`config.mk`:
```
export PLATFORM = asap7
export DESIGN_NAME = instr_fetch
export DESIGN_NICKNAME = d
export VERILOG_FILES = /design/src/rtl/instr_fetch_pkg.sv /design/src/rtl/instr_fetch_nextpc.sv /design/src/rtl/instr_fetch.sv
export SDC_FILE = /design/constraint.sdc
export NUM_CORES = 1
export LEC_CHECK = 0
export ABC_AREA = 1
export ABC_CLOCK_PERIOD_IN_PS = 430
export BUFFER_PORTS_ARGS = -buffer_cell BUFx4_ASAP7_75t_R
export CORE_MARGIN = 0.75
export CORE_UTILIZATION = 46
export CORNER = WC
export DETAILED_ROUTE_END_ITERATION = 12
export HOLD_SLACK_MARGIN = 12.0
export PLACE_DENSITY = 0.78
export SYNTH_ARGS = -nofsm -noshare
export SYNTH_HDL_FRONTEND = slang
export SYNTH_SLANG_ARGS = --single-unit
export TNS_END_PERCENT = 50
```
`constraint.sdc`:
```
# times in ps, capacitances in fF
create_clock -name i_clk -period 430 [get_ports i_clk]
set_clock_uncertainty 10 [all_clocks]
set_input_delay 86 -clock i_clk [delete_from_list [all_inputs] [get_ports i_clk]]
set_output_delay 86 -clock i_clk [all_outputs]
set_load 1 [all_outputs]
```
`src/rtl/instr_fetch_pkg.sv`:
```
// Shared RISC constants for the fetch stage: vectors, instruction fields, FSM and mux encodings.
package instr_fetch_pkg;

  localparam logic [31:0] RESET_VEC_DEF = 32'd0;
  localparam logic [31:0] ILLOP_VEC_DEF = 32'd4;
  localparam logic [31:0] XADR_VEC_DEF  = 32'd8;

  localparam int unsigned OPCODE_MSB = 31;
  localparam int unsigned OPCODE_LSB = 26;
  localparam int unsigned RC_MSB     = 25;
  localparam int unsigned RC_LSB     = 21;
  localparam int unsigned RA_MSB     = 20;
  localparam int unsigned RA_LSB     = 16;
  localparam int unsigned LIT_MSB    = 15;
  localparam int unsigned LIT_LSB    = 0;

  typedef enum logic [1:0] {
    StBoot,
    StRun,
    StFlush
  } fetch_state_e;

  typedef enum logic [2:0] {
    SelSeq,
    SelHold,
    SelRedir,
    SelIrq,
    SelIllop
  } nextpc_sel_e;

  function automatic logic [5:0] opcode_of(input logic [31:0] instr);
    return instr[OPCODE_MSB:OPCODE_LSB];
  endfunction

endpackage

```
`src/rtl/instr_fetch_nextpc.sv`:
```
// Next-pc priority mux: illop/fault, irq, redirect, stall, then sequential pc+4.
module instr_fetch_nextpc
  import instr_fetch_pkg::*;
#(
  parameter int unsigned ROM_WORDS = 128,
  parameter logic [31:0] RESET_VEC = RESET_VEC_DEF,
  parameter logic [31:0] ILLOP_VEC = ILLOP_VEC_DEF,
  parameter logic [31:0] XADR_VEC  = XADR_VEC_DEF
) (
  input  logic [31:0] i_pc,
  input  logic        i_run,
  input  logic        i_f_valid,
  input  logic        i_illop,
  input  logic        i_irq,
  input  logic        i_redir_valid,
  input  logic [31:0] i_redir_pc,
  input  logic        i_stall,
  output logic [31:0] o_next_pc,
  output nextpc_sel_e o_sel,
  output logic        o_oor
);

  localparam logic [31:0] ROM_BYTES = 32'(4 * ROM_WORDS);
  localparam logic [31:0] IRQ_SPAN  = XADR_VEC + 32'd4 - RESET_VEC;

  logic w_irq_window;
  logic w_irq_take;
  logic unused_redir_lsb;

  assign o_oor = (i_pc >= ROM_BYTES) || (i_pc[1:0] != 2'b00);
  // Offset compare keeps the window check unsigned and free of constant-true terms.
  assign w_irq_window = (i_pc - RESET_VEC) <= IRQ_SPAN;
  assign w_irq_take = i_irq && i_run && i_f_valid && !w_irq_window;
  assign unused_redir_lsb = ^i_redir_pc[1:0];

  always_comb begin
    o_sel     = SelSeq;
    o_next_pc = i_pc + 32'd4;
    if (i_illop || o_oor) begin
      o_sel     = SelIllop;
      o_next_pc = ILLOP_VEC;
    end else if (w_irq_take) begin
      o_sel     = SelIrq;
      o_next_pc = XADR_VEC;
    end else if (i_redir_valid) begin
      o_sel     = SelRedir;
      o_next_pc = {i_redir_pc[31:2], 2'b00};
    end else if (i_stall) begin
      o_sel     = SelHold;
      o_next_pc = i_pc;
    end
  end

endmodule

```
`src/rtl/instr_fetch.sv`:
```
// Instruction fetch stage: drives pc to a combinational ROM and registers {instr, pc} one cycle later.
module instr_fetch
  import instr_fetch_pkg::*;
#(
  parameter int unsigned ROM_WORDS = 128,
  parameter logic [31:0] RESET_VEC = RESET_VEC_DEF,
  parameter logic [31:0] ILLOP_VEC = ILLOP_VEC_DEF,
  parameter logic [31:0] XADR_VEC  = XADR_VEC_DEF
) (
  input  logic        i_clk,
  input  logic        i_rst_n,
  output logic [31:0] o_pc,
  input  logic [31:0] i_id,
  input  logic        i_stall,
  input  logic        i_redir_valid,
  input  logic [31:0] i_redir_pc,
  input  logic        i_illop,
  input  logic        i_irq,
  output logic        o_f_valid,
  output logic [31:0] o_f_instr,
  output logic [31:0] o_f_pc,
  output logic [31:0] o_xp_pc,
  output logic        o_fault
);

  fetch_state_e r_state;
  logic [31:0]  r_pc;
  logic [31:0]  r_f_instr;
  logic [31:0]  r_f_pc;
  logic [31:0]  r_xp_pc;
  logic         r_f_valid;
  logic         r_fault;

  logic [31:0]  w_next_pc;
  nextpc_sel_e  w_sel;
  logic         w_oor;

  instr_fetch_nextpc #(
    .ROM_WORDS (ROM_WORDS),
    .RESET_VEC (RESET_VEC),
    .ILLOP_VEC (ILLOP_VEC),
    .XADR_VEC  (XADR_VEC)
  ) u_nextpc (
    .i_pc          (r_pc),
    .i_run         (r_state == StRun),
    .i_f_valid     (r_f_valid),
    .i_illop       (i_illop),
    .i_irq         (i_irq),
    .i_redir_valid (i_redir_valid),
    .i_redir_pc    (i_redir_pc),
    .i_stall       (i_stall),
    .o_next_pc     (w_next_pc),
    .o_sel         (w_sel),
    .o_oor         (w_oor)
  );

  always_ff @(posedge i_clk) begin
    if (!i_rst_n) begin
      r_state   <= StBoot;
      r_pc      <= RESET_VEC;
      r_f_valid <= 1'b0;
      r_f_instr <= 32'd0;
      r_f_pc    <= 32'd0;
      r_xp_pc   <= 32'd0;
      r_fault   <= 1'b0;
    end else if (r_state == StBoot) begin
      r_pc      <= RESET_VEC;
      r_f_valid <= 1'b0;
      r_fault   <= 1'b0;
      r_state   <= StRun;
    end else begin
      r_pc    <= w_next_pc;
      r_fault <= w_oor;
      // Every redirecting case squashes the word fetched this cycle via FLUSH.
      unique case (w_sel)
        SelIllop: begin
          r_f_valid <= 1'b0;
          r_xp_pc   <= r_f_pc + 32'd4;
          r_state   <= StFlush;
        end
        SelIrq: begin
          r_f_valid <= 1'b0;
          r_xp_pc   <= r_f_pc;
          r_state   <= StFlush;
        end
        SelRedir: begin
          r_f_valid <= 1'b0;
          r_state   <= StFlush;
        end
        SelHold: ;
        default: begin
          r_f_instr <= i_id;
          r_f_pc    <= r_pc;
          r_f_valid <= 1'b1;
          r_state   <= StRun;
        end
      endcase
    end
  end

  assign o_pc      = r_pc;
  assign o_f_valid = r_f_valid;
  assign o_f_instr = r_f_instr;
  assign o_f_pc    = r_f_pc;
  assign o_xp_pc   = r_xp_pc;
  assign o_fault   = r_fault;

endmodule
```
; Word-level counts from Yosys, hierarchy flattened
; Index checks and enable logic that the tools add are counted.
[totals]
romBits = 0
regBits = 132
mem_bits_rw = 0
latchBits = 0
memories = 0
wordCells = 56
in_bits = 70
[op_classes]
div_mod_pow = 0
bitwise = 3
shifts = 0
n_reduce_logical = 17
n_addsub = 2
order_cmp = 2
muxes = 12
eq_ne = 9
n_mul = 0
[ops]
columns = operator, n
row1 = 32-bit by 3-bit adder with 32-bit output (second input constant), 2
row2 = 32-bit two-way mux, 2
row3 = 32-bit one-hot mux with 2 select lines, 1
row4 = 32-bit by 10-bit greater-or-equal comparator with 1-bit output (second input constant), 1
row5 = 32-bit by 4-bit <= comparator with 1-bit output (second input constant), 1
row6 = 3-bit two-way mux, 4
row7 = 4-bit OR reduction, 2
row8 = 3-bit by 2-bit equality test with 1-bit output (second input constant), 2
row9 = 3-bit OR reduction, 2
row10 = 5-bit OR reduction, 1
row11 = 4-bit two-way mux, 1
row12 = 4-bit by 1-bit inequality test with 1-bit output (second input constant), 1
row13 = 2-bit one-hot mux with 2 select lines, 1
row14 = 2-bit AND reduction, 2
row15 = 2-bit nonzero test, 2
row16 = 3-bit by 1-bit equality test with 1-bit output (second input constant), 1
row17 = 3-bit equality test (second input constant), 1
row18 = 1-bit logical AND, 3
row19 = 3-bit by 1-bit inequality test with 1-bit output (second input constant), 1
row20 = 1-bit inverter, 3
row21 = 2-bit by 1-bit equality test with 1-bit output (second input constant), 1
row22 = 2-bit logical NOT, 1
row23 = 1-bit logical OR, 2
row24 = 1-bit two-way mux, 2
row25 = other kinds (5), 5

; Logic depth before layout (Yosys ltp)
; Gate-level depths: netlist (run 1).
[depth]
ltp_word = 10
depth_mapped = 11
depth_no_buf = 10

; By module
; Synthesis (run 1) repeated with hierarchy kept, for this count alone.
[hier_totals]
cells_unflattened = 1119
hier_area_um2 = 129.470
[modules_own_cells]
columns = mod, seq_area_each_um2, n_inst, cells_per_inst, area_each_um2
row1 = instr_fetch, 38.491, 1, 810, 95.105
row2 = instr_fetch_nextpc, 0.000, 1, 309, 34.365

; Least setup slack after synthesis (run 1)
; No wires, ideal clock.
[synth_timing]
kind = register to register
startpoint = reg r_pc[11], in the netlist o_pc[11]
endpoint = reg r_xp_pc[26], in the netlist o_xp_pc[26]
slack_ps = -56.7
t_required_ps = 390.0
synth_period_minus_slack_ps = 486.7
stages_incl_launch_ff = 11
path_buffers = 1
setup_time_ps = 30.0
arrival_ps = 446.8
cell_sequence = DFFHQNx1 > NAND2x1 > NOR2x1 > AND2x2 > NAND2x2 > OAI21x1 > NOR2x2 > BUFx12f > NOR2x2 > NOR2x1 > AOI21x1
[synth_between]
elab_chain_len = 8
elab_cells_between_ends = 13
classes_between = order compare: 2 / eq/ne: 2 / mux: 3 / reduce/logical: 6
[synth_lines]
columns = element, line
row1 = from (decl), instr_fetch.sv:27  ; logic [31:0] r_pc;
row2 = from (signal assigned), instr_fetch.sv:72  ; r_pc <= w_next_pc;
row3 = 32-bit by 4-bit <= comparator with 1-bit output, instr_fetch_nextpc.sv:32  ; assign w_irq_window = (i_pc - RESET_VEC) <= IRQ_SPAN;
row4 = 1-bit logical NOT, instr_fetch_nextpc.sv:33  ; assign w_irq_take = i_irq && i_run && i_f_valid && !w_irq_window;
row5 = 1-bit logical AND, instr_fetch_nextpc.sv:33
row6 = 3-bit two-way mux, instr_fetch_nextpc.sv:42  ; end else if (w_irq_take) begin
row7 = 3-bit two-way mux (*), instr_fetch_nextpc.sv:39  ; if (i_illop || o_oor) begin
row8 = 3-bit by 2-bit equality test with 1-bit output or 3-bit equality test (tied branches), instr_fetch.sv:75  ; unique case (w_sel)
row9 = 2-bit nonzero test (no line), --
row10 = 2-bit AND reduction (no line), --
row11 = to (signal assigned), instr_fetch.sv:78  ; r_xp_pc <= r_f_pc + 32'd4;
row12 = to (signal assigned), instr_fetch.sv:83  ; r_xp_pc <= r_f_pc;
row13 = to (decl), instr_fetch.sv:30  ; logic [31:0] r_xp_pc;
; Every way passes the cells marked *; elsewhere a longest branch is shown, timed or not.
; A chain may end at the register's enable or synchronous reset.

; Final worst setup path (run 1)
[layout_timing]
startpoint = reg r_pc[20], in the netlist o_pc[20]
endpoint = reg r_pc[30], in the netlist o_pc[30]
[layout_between]
elab_chain_len = 4
elab_cells_between_ends = 10
classes_between = add/sub: 1 / order compare: 2 / mux: 2 / reduce/logical: 5
[layout_lines]
columns = element, line
row1 = 32-bit by 10-bit greater-or-equal comparator with 1-bit output or 32-bit by 4-bit <= comparator with 1-bit output (tied branches), "instr_fetch_nextpc.sv:30, instr_fetch_nextpc.sv:32"
row2 = 1-bit logical OR or 1-bit logical NOT (tied branches), "instr_fetch_nextpc.sv:30, instr_fetch_nextpc.sv:33"
row3 = 1-bit logical OR or 1-bit logical AND (tied branches), "instr_fetch_nextpc.sv:39, instr_fetch_nextpc.sv:33"
row4 = 4-bit OR reduction (no line), --
; Several ways; a longest one is shown, not always the timed one. The select of a mux whose other input is x is not followed.

==> results of run 1 <==
-- sequential cells by signal (all words and copies together), names as in the netlist --
register,count
o_f_instr,32
o_f_pc,30
o_f_valid,1
o_fault,1
o_pc,30
o_xp_pc,30
r_state,2
-- cells in the mapped netlist --
cell type	count	area, um2
NOR2x1	140	12.2
BUFx12f	1	0.262
INVx3	1	0.0729
BUFx2	33	2.41
XOR2x2	28	4.49
NOR3x1	10	1.60
XNOR2x2	1	0.160
BUFx6f	10	1.46
OR4x1	4	0.408
AND3x1	53	4.64
DFFHQNx1	126	36.7
NAND3x2	3	0.875
AOI22x1	7	1.02
AOI21x1	110	12.8
BUFx3	10	0.875
AOI211x1	1	0.175
NOR2x2	12	1.75
AND4x1	4	0.408
AO22x1	14	1.84
AND2x2	22	1.92
BUFx5	3	0.350
NAND2x2	5	0.729
INVx2	2	0.117
OA211x2	2	0.233
NAND2x1	85	7.44
OR3x1	4	0.350
OR2x2	4	0.350
OAI21x1	85	9.91
INVx1	154	6.74
NAND3x1	18	2.89
AO21x1	20	1.75
OA21x2	10	1.02
TIELOx1	1	0.0437
AND2x4	1	0.146
AOI221x1	1	0.204
-- power by group through the flow --
stage          registers [uW]  clock network (uW)  logic [uW]
6_report                  326                 348         270
2_1_floorplan             336                   0         160
4_1_cts                   326                 349         263
5_1_grt                   327                 360         283
3_5_place_dp              336                   0         244
3_3_place_gp              335                   0         242
-- path summary, 6_finish.rpt --
| kind | start | to | depth (start not counted) |
|---|---|---|---|
| min reg2reg | o_f_instr[17] | o_f_instr[17] | 1 |
| min | i_redir_pc[5] | o_pc[5] | 3 |
| max | o_pc[20] | o_pc[30] | 10 |
| max reg2reg | o_pc[20] | o_pc[30] | 10 |
-- timing repair --
action	4_1_cts	5_1_grt
endpoints found under the setup margin	143	148
gates resized for setup	75	43
pin swaps	15	7
endpoints found under the hold margin	42	2
cloned	2	0
hold buffers	42	1
setup buffers	15	8
-- metal layers --
layer  up-vias  track usage  routed length [um]
M7           -            0                   0
M6           0            0                   0
M5           0       0.0251                  95
M4         123       0.0333                 268
M3         525        0.226                1370
M2        4828        0.235                 946
M1        3852            -                   -
-- per-stage QoR --
stage / area, um2 / std cells / worst slack [ps] / util
5_1_grt: 163 / 1481 / -41.5 / 0.639
4_1_cts: 161 / 1472 / -24.6 / 0.632
3_3_place_gp: 148 / 1381 / -32.8 / 0.579
3_5_place_dp: 148 / 1381 / -36.0 / 0.579
6_report: 163 / 1481 / -26.5 / 0.639
2_1_floorplan: 119 / 990 / -51.2 / -
-- layout by cell type (no fill, tap or decap), drive strengths merged, types with 20 or more instances in the layout --
cell type	instances
AOI21	110
AO21	20
XOR2	28
NAND2	90
NOR2	152
OAI21	85
NAND3	21
BUF	421
AND3	53
DFFHQN	126
AND2	23
INV	164
-- critical path, delay by kind of cell, from the launching register on --
family,cells,cell delay (ps)
buf+inv,2,84
compound gates,2,76
flops,1,93
simple gates,6,157
-- logic make-up (layout without fill, tap and decap cells) --
kind of cell | after synthesis | in the layout | synth area share
XOR/XNOR | 29 | 29 | 0.0393
AND/OR/NAND/NOR | 365 | 365 | 0.302
other | 1 | 6 | 0.000369
buffers and inverters | 214 | 587 | 0.104
flip-flops | 126 | 126 | 0.310
AO/OA/AOI/OAI | 250 | 250 | 0.245
-- final cells by class --
| type | count | area, um2 |
|---|---|---|
| well taps | 118 | 3.44 |
| fillers | 1256 | 92.3 |
| tie cells | 6 | 0.262 |
| multi-input cells | 644 | 70.0 |
| clock inverters | 9 | 1.36 |
| flip-flops and latches | 126 | 36.7 |
| repair buffers | 398 | 38.5 |
| inverters | 157 | 7.49 |
| clock buffers | 23 | 5.39 |
==> flow_metrics.py, run 1 <==
metrics = {
    "logic_synthesis": {
        "ys_seq_elements": 126,
        "ys_types": 35,
        "syn_area_per_cell_um2": 0.120,
        "yosys_warnings": 1,
        "seq_area_frac_synth": 0.310,
        "netlist_area_um2": 118,
        "synthCells": 985,
    },
    "global_routing": {
        "track_usage": 0.107,
        "grt_pass1_vias": 9099,
        "grt_max_degree": 61,
        "grt_pass1_wl_mm": 4.23,
        "overflow": 0,
    },
    "setup_path": {
        "crit_path_frequent_cell": "NAND2x2",
        "critPathRequiredTime_ps": 514,
        "slowest_delay_ps": 93,
        "slowest_stage": "DFFHQNx1",
        "path_cells": "NAND2x2 -> NOR2x2 -> AND2x4 -> NAND2x2 -> OAI21x1 -> BUFx3 -> NAND2x2 -> NOR2x2 -> INVx6 -> AOI21x1",
        "crit_path_max_fanout": 15,
        "cp-end-kind": "flip-flop",
        "worstPathArrival_ps": 541,
        "path_class": "reg -> reg",
        "startpoint_type": "flip-flop",
        "r2r_slack_ps": -26,
    },
    "power_and_ir_drop": {
        "power.clock.fraction": 0.368,
        "power_density_mw_per_mm2": 5780,
        "power_switching_uw": 271,
        "switching_share": 0.287,
        "p_int_uw": 670,
        "power.leakage_uw": 2.52,
        "total_power_uw": 944,
        "combPwrFrac": 0.286,
        "irDropWorstVdd_mv": 3.30,
        "seq_power_share": 0.346,
    },
    "clock_network": {
        "clk_latency_ps": 123,
        "cts_tree": "built",
        "cts_buffers": 17,
        "cts-root-buf": "BUFx4",
        "cts_sinks": 126,
        "cts_max_level": 4,
        "clockBufferDepth": 2,
        "cts.clk_slew.worst_paths_ps": 24,
    },
    "timing": {
        "setup_viol": 122,
        "max_slew_margin": 0.158,
        "min_period_ps": 456,
        "hold_viol": 0,
        "tightest_slew_ps": 270,
        "setup_slack_ps": -26.5,
        "fmaxAchievable_mhz": 2190,
        "period_share": 1.06,
        "fin_hold_ws_ps": 22.0,
        "tns_ps": -2034,
        "drv_slew": 0,
        "rsz0062_at_grt": "yes",
    },
    "route": {
        "routed_wl_mm": 2.68,
        "drt-initial-drc-count": 117,
        "avgRoutedWirePerCell_um": 1.81,
        "drtAntennaViolNets": 0,
        "vias": 9328,
        "firstDrtPassIters": 3,
        "drc_errors": 0,
        "via_per_inst": 6.30,
    },
    "floorplan": {
        "start_util": 0.464,
        "die-area_um2": 308,
        "die_w_um": 17.5,
        "die_h_um": 17.5,
        "io-pin-count": 200,
        "fp.coreArea_um2": 255,
        "fp-row-count": 59,
    },
    "placed_design": {
        "io_buffers": 191,
        "gp_congestion": 0.591,
        "dp_hpwl_mm": 2.10,
    },
    "worst_hold_path": {
        "min_path_type": "in -> reg",
    },
    "finish": {
        "fin_nets": 1420,
        "layout-drive-gt1-share": 0.411,
        "syn_to_final_growth_pct": 37.8,
        "insertedDiodeCount": 0,
    },
    "run": {
        "max_cap_violations": 0,
    },
    "outcome": {
        "status": "complete, but fails checks",
        "violations": "negative setup slack",
    },
}
Note: power is estimated with default switching activity, not from simulation.
==> run 2, diff against run 1 <==
Settings changed: SETUP_SLACK_MARGIN set to 30.0.
==> flow_metrics.py, run 2 (synthesis results as in run 1) <==
metrics = {
    "outcome": {
        "status": "complete, but fails checks",
        "violations": "negative setup slack",
    },
    "clock_network": {
        "clk_latency_ps": 122,
        "cts_max_level": 4,
        "cts-root-buf": "BUFx4",
        "cts_buffers": 17,
        "cts_sinks": 126,
        "clockBufferDepth": 2,
        "cts.clk_slew.worst_paths_ps": 23,
        "cts_tree": "built",
    },
    "timing": {
        "setup_viol": 123,
        "setup_slack_ps": -33.0,
        "hold_viol": 0,
        "fmaxAchievable_mhz": 2160,
        "rsz0062_at_grt": "yes",
        "max_slew_margin": 0.172,
        "drv_slew": 0,
        "tightest_slew_ps": 265,
        "fin_hold_ws_ps": 22.2,
        "min_period_ps": 463,
        "period_share": 1.08,
    },
    "route": {
        "routed_wl_mm": 2.74,
        "drt-initial-drc-count": 95,
        "drc_errors": 0,
        "drtAntennaViolNets": 0,
        "firstDrtPassIters": 4,
        "via_per_inst": 6.39,
        "vias": 9504,
        "avgRoutedWirePerCell_um": 1.84,
    },
    "floorplan": {
        "fp-row-count": 59,
        "fp.coreArea_um2": 255,
        "die_w_um": 17.5,
        "io-pin-count": 200,
        "die-area_um2": 308,
        "start_util": 0.464,
        "die_h_um": 17.5,
    },
    "setup_path": {
        "crit_buf_inv": 2,
        "r2r_end": "o_pc[30]",
        "r2r-start": "o_pc[20]",
        "startpoint_type": "flip-flop",
        "worstPathArrival_ps": 547,
        "crit_cells": 10,
        "crit_path_frequent_cell": "NAND2x2",
        "path_class": "reg -> reg",
        "critical-path-top-delay-family": "simple AND/OR/NAND/NOR gates",
        "slowest_delay_ps": 93,
        "startpoint": "o_pc[20]",
        "r2r_slack_ps": -33,
        "crit_path_max_fanout": 15,
        "cp-end-kind": "flip-flop",
        "endpoint": "o_pc[30]",
        "reg2regPathDepth": 10,
        "slowest_stage": "DFFHQNx1",
        "critPathRequiredTime_ps": 514,
        "path_cells": "NAND2x2 -> NOR2x2 -> AND2x4 -> NAND2x2 -> OAI21x1 -> BUFx3 -> NAND2x2 -> NOR2x2 -> INVx6 -> AOI21x1",
    },
    "global_routing": {
        "grt_pass1_vias": 9227,
        "overflow": 0,
        "track_usage": 0.110,
        "grt_max_degree": 61,
        "grt_pass1_wl_mm": 4.34,
    },
    "finish": {
        "fin_nets": 1427,
        "stdcell_count": 1488,
        "insertedDiodeCount": 0,
        "fill_cells": 1236,
        "mostFrequentLayoutCells": "BUFx4 (158), NOR2x1 (133), BUFx2 (131), DFFHQNx1 (126), AOI21x1 (110)",
        "syn_to_final_growth_pct": 39.9,
        "layout-drive-gt1-share": 0.426,
        "final_area_um2": 166,
        "layout_commonest_cell": "BUFx4",
        "post-route-util": 0.649,
        "largest_reg_flops": 32,
    },
    "placed_design": {
        "gp_congestion": 0.591,
        "io_buffers": 191,
        "postPlaceCellArea_um2": 148,
        "dp_cells": 1381,
        "dp_hpwl_mm": 2.10,
    },
    "power_and_ir_drop": {
        "power_density_mw_per_mm2": 5750,
        "power.leakage_uw": 2.63,
        "total_power_uw": 953,
        "irDropWorstVdd_mv": 3.31,
    },
    "worst_hold_path": {
        "min_path_type": "in -> reg",
        "holdCritStartpoint": "i_redir_pc[5]",
    },
    "run": {
        "max_cap_violations": 0,
    },
}
-- run 2: cell types whose count changed in the layout (fill, tap and decap cells not counted) --
cell / change
BUFx6f: +17
INVx3: +3
INVx4: +9
BUFx4: -24
BUFx4f: +12
AND3x1: +1
BUFx12f: +2
INVx2: +6
BUFx10: -1
BUFx2: -8
INVx1: -18
BUFx3: +9
AND3x2: -1
-- run 2: area by class of cell --
type	count	area, um2	area share
Inverter	157	8.06	0.0487
Timing Repair Buffer	405	40.5	0.244
Clock inverter	9	1.36	0.00818
Multi-Input combinational cell	644	70.0	0.422
Tie cell	6	0.262	0.00158
Sequential cell	126	36.7	0.222
Tap cell	118	3.44	0.0208
Clock buffer	23	5.39	0.0326
-- run 2: worst register-to-register path, delay by kind of cell, from the launching register on --
kind            cells  stage delay, ps
simple gates        6             161
flops               1              93
compound gates      2              89
buf+inv             2              82
-- run 2: metal layers --
layer / global-route usage / vias up / wire length, um
M1: - / 3866 / -
M3: 0.233 / 544 / 1410
M4: 0.0341 / 124 / 260
M7: 0 / - / 0
M6: 0 / 0 / 0
M2: 0.240 / 4970 / 975
M5: 0.0267 / 0 / 97
-- run 2: stage by stage --
| step | worst slack, ps | TNS [ps] |
|---|---|---|
| floorplan | -51.2 | -4587 |
| global placement | -32.8 | -2173 |
| detailed placement | -36.0 | -2328 |
| CTS | -24.5 | -1830 |
| global route | -46.8 | -4374 |
| finish | -33.0 | -2361 |
-- run 2: timing repair --
action | in CTS | in global routing
setup endpoints to repair | 176 | 184
setup buffers | 19 | 9
hold buffers | 42 | 1
cloned | 4 | 0
hold endpoints to repair | 42 | 2
pin swaps | 18 | 6
gates resized for setup | 186 | 30
-- run 2: worst min path at each step --
stage | end | slack [ps] | cells after the start
3_3_place_gp | o_f_instr[13] | 67 | 1
2_1_floorplan | o_f_instr[0] | 66 | 1
3_5_place_dp | o_f_instr[4] | 68 | 1
4_1_cts | o_xp_pc[3] | 13 | 3
6_report | o_pc[5] | 22 | 3
5_1_grt | o_f_instr[19] | 16 | 4
-- run 2: where the power goes --
group	leakage, uW	internal [uW]	switching, uW	total [uW]
Combinational	2.18	140	137	280
Clock	0.130	221	126	347
Sequential	0.326	316	10.5	326
Total	2.63	677	274	953
==> run 3, diff against run 2 <==
Settings changed: BUFFER_PORTS_ARGS -buffer_cell BUFx4_ASAP7_75t_R to -buffer_cell BUFx2_ASAP7_75t_R, CORE_UTILIZATION 46 to 33, GPL_TIMING_DRIVEN set to 1, PLACE_DENSITY 0.78 to 0.61.
==> flow_metrics.py, run 3 (synthesis results as in run 1) <==
metrics = {
    "global_routing": {
        "grt_pass1_vias": 9294,
        "grt_max_degree": 57,
        "overflow": 0,
        "track_usage": 0.0855,
        "grt_pass1_wl_mm": 4.51,
    },
    "finish": {
        "insertedDiodeCount": 0,
        "layout_commonest_cell": "BUFx2",
        "mostFrequentLayoutCells": "BUFx2 (327), DFFHQNx1 (126), INVx1 (122), NOR2x1 (121), AOI21x1 (110)",
        "layout-drive-gt1-share": 0.447,
        "largest_reg_flops": 32,
        "final_area_um2": 166,
        "fill_cells": 1748,
        "register_area_um2": 36.7,
        "post-route-util": 0.472,
        "multi_input_area_um2": 71.5,
        "syn_to_final_growth_pct": 40.3,
        "fin_nets": 1477,
    },
    "timing": {
        "drv_slew": 0,
        "fmaxAchievable_mhz": 2180,
        "fin_hold_ws_ps": 20.1,
        "rsz0062_at_grt": "yes",
        "period_share": 1.07,
        "min_period_ps": 458,
        "tns_ps": -2302,
        "setup_slack_ps": -28.0,
        "tightest_slew_ps": 207,
        "hold_viol": 0,
        "max_slew_margin": 0.353,
        "setup_viol": 121,
    },
    "setup_path": {
        "slowest_delay_ps": 93,
        "critPathRequiredTime_ps": 521,
        "path_class": "reg -> reg",
        "cp-end-kind": "flip-flop",
        "slowest_stage": "DFFHQNx1",
        "crit_path_max_fanout": 12,
        "worstPathArrival_ps": 549,
        "startpoint_type": "flip-flop",
        "path_cells": "NAND2x2 -> NOR2x2 -> BUFx6f -> NAND3x2 -> BUFx6f -> NOR3x2 -> NAND3x2 -> BUFx6f -> BUFx6f -> AND3x1",
        "crit_path_frequent_cell": "BUFx6f",
    },
    "clock_network": {
        "cts_buffers": 17,
        "cts_tree": "built",
        "cts.clk_slew.worst_paths_ps": 24,
        "cts-root-buf": "BUFx4",
        "clockBufferDepth": 2,
        "cts_max_level": 4,
        "clk_latency_ps": 126,
        "cts_sinks": 126,
    },
    "floorplan": {
        "start_util": 0.336,
        "die_h_um": 20.4,
        "io-pin-count": 200,
        "fp-row-count": 69,
        "fp.coreArea_um2": 352,
        "die_w_um": 20.4,
        "die-area_um2": 418,
    },
    "placed_design": {
        "dp_hpwl_mm": 2.20,
        "postPlaceCellArea_um2": 143,
        "gp_congestion": 0.556,
        "io_buffers": 191,
    },
    "route": {
        "drt-initial-drc-count": 121,
        "wl_m3_mm": 1.45,
        "avgRoutedWirePerCell_um": 1.90,
        "dr_wl_m4_um": 265,
        "routed_wl_mm": 2.96,
        "highest_layer": "M5",
        "m2_length_mm": 1.15,
        "via_per_inst": 6.25,
        "firstDrtPassIters": 3,
        "vias": 9730,
        "drtAntennaViolNets": 0,
        "drc_errors": 0,
    },
    "worst_hold_path": {
        "min_path_type": "in -> reg",
    },
    "power_and_ir_drop": {
        "power.leakage_uw": 2.51,
        "power_density_mw_per_mm2": 5530,
        "irDropWorstVdd_mv": 2.27,
        "total_power_uw": 919,
    },
    "outcome": {
        "status": "complete, but fails checks",
        "violations": "negative setup slack",
    },
    "run": {
        "max_cap_violations": 0,
    },
}
-- run 3: path summary, 6_finish.rpt --
| kind | startpoint | to | slack [ps] | cells past startpoint |
|---|---|---|---|---|
| worst max-delay path | o_pc[12] | o_f_pc[27] | -28 | 10 |
| worst min-delay path | i_redir_pc[25] | o_pc[25] | 20 | 4 |
| worst min register to register | o_f_instr[14] | o_f_instr[14] | 68 | 1 |
| worst max register to register | o_pc[12] | o_f_pc[27] | -28 | 10 |
-- run 3: routing by layer --
metal,GRT usage,vias to the layer above
M2,0.195,5160
M1,-,3962
M5,0.0186,0
M4,0.0276,128
M7,0,-
M6,0,0
M3,0.174,480
-- run 3: area by class of cell --
class / count / area share
multi-input combinational: 644 / 0.430
timing repair buffer: 454 / 0.242
sequential: 126 / 0.221
inverter: 157 / 0.0470
clock buffer: 21 / 0.0280
tap: 138 / 0.0242
clock inverter: 10 / 0.00526
tie: 6 / 0.00158
timing repair inverter: 1 / 0.000526
-- run 3: stage by stage --
| stage | cells | worst slack (ps) |
|---|---|---|
| final | 1557 | -28.0 |
| after global routing | 1557 | -45.0 |
| after CTS | 1542 | -29.6 |
| after detailed placement | 1403 | -43.2 |
| after global placement | 1403 | -38.2 |
| after floorplan | 990 | -51.2 |
-- run 3: where the power goes --
part	total, uW	switching, uW	internal [uW]
combinational	280	147	131
sequential	326	10.2	316
clock	312	123	189
-- run 3: what timing repair did --
item | in CTS | in global routing
setup buffers | 14 | 7
gates resized for setup | 187 | 67
gates cloned | 4 | 5
hold endpoints to repair | 48 | 3
setup endpoints to repair | 177 | 186
hold buffers | 90 | 3
pin swaps | 29 | 25
-- run 3: worst max-delay path: cells and delay by family, from the launching register on --
| kind | cells | cell delay [ps] |
|---|---|---|
| AND/OR/NAND/NOR | 6 | 184 |
| flip-flops | 1 | 93 |
| buffers and inverters | 4 | 141 |
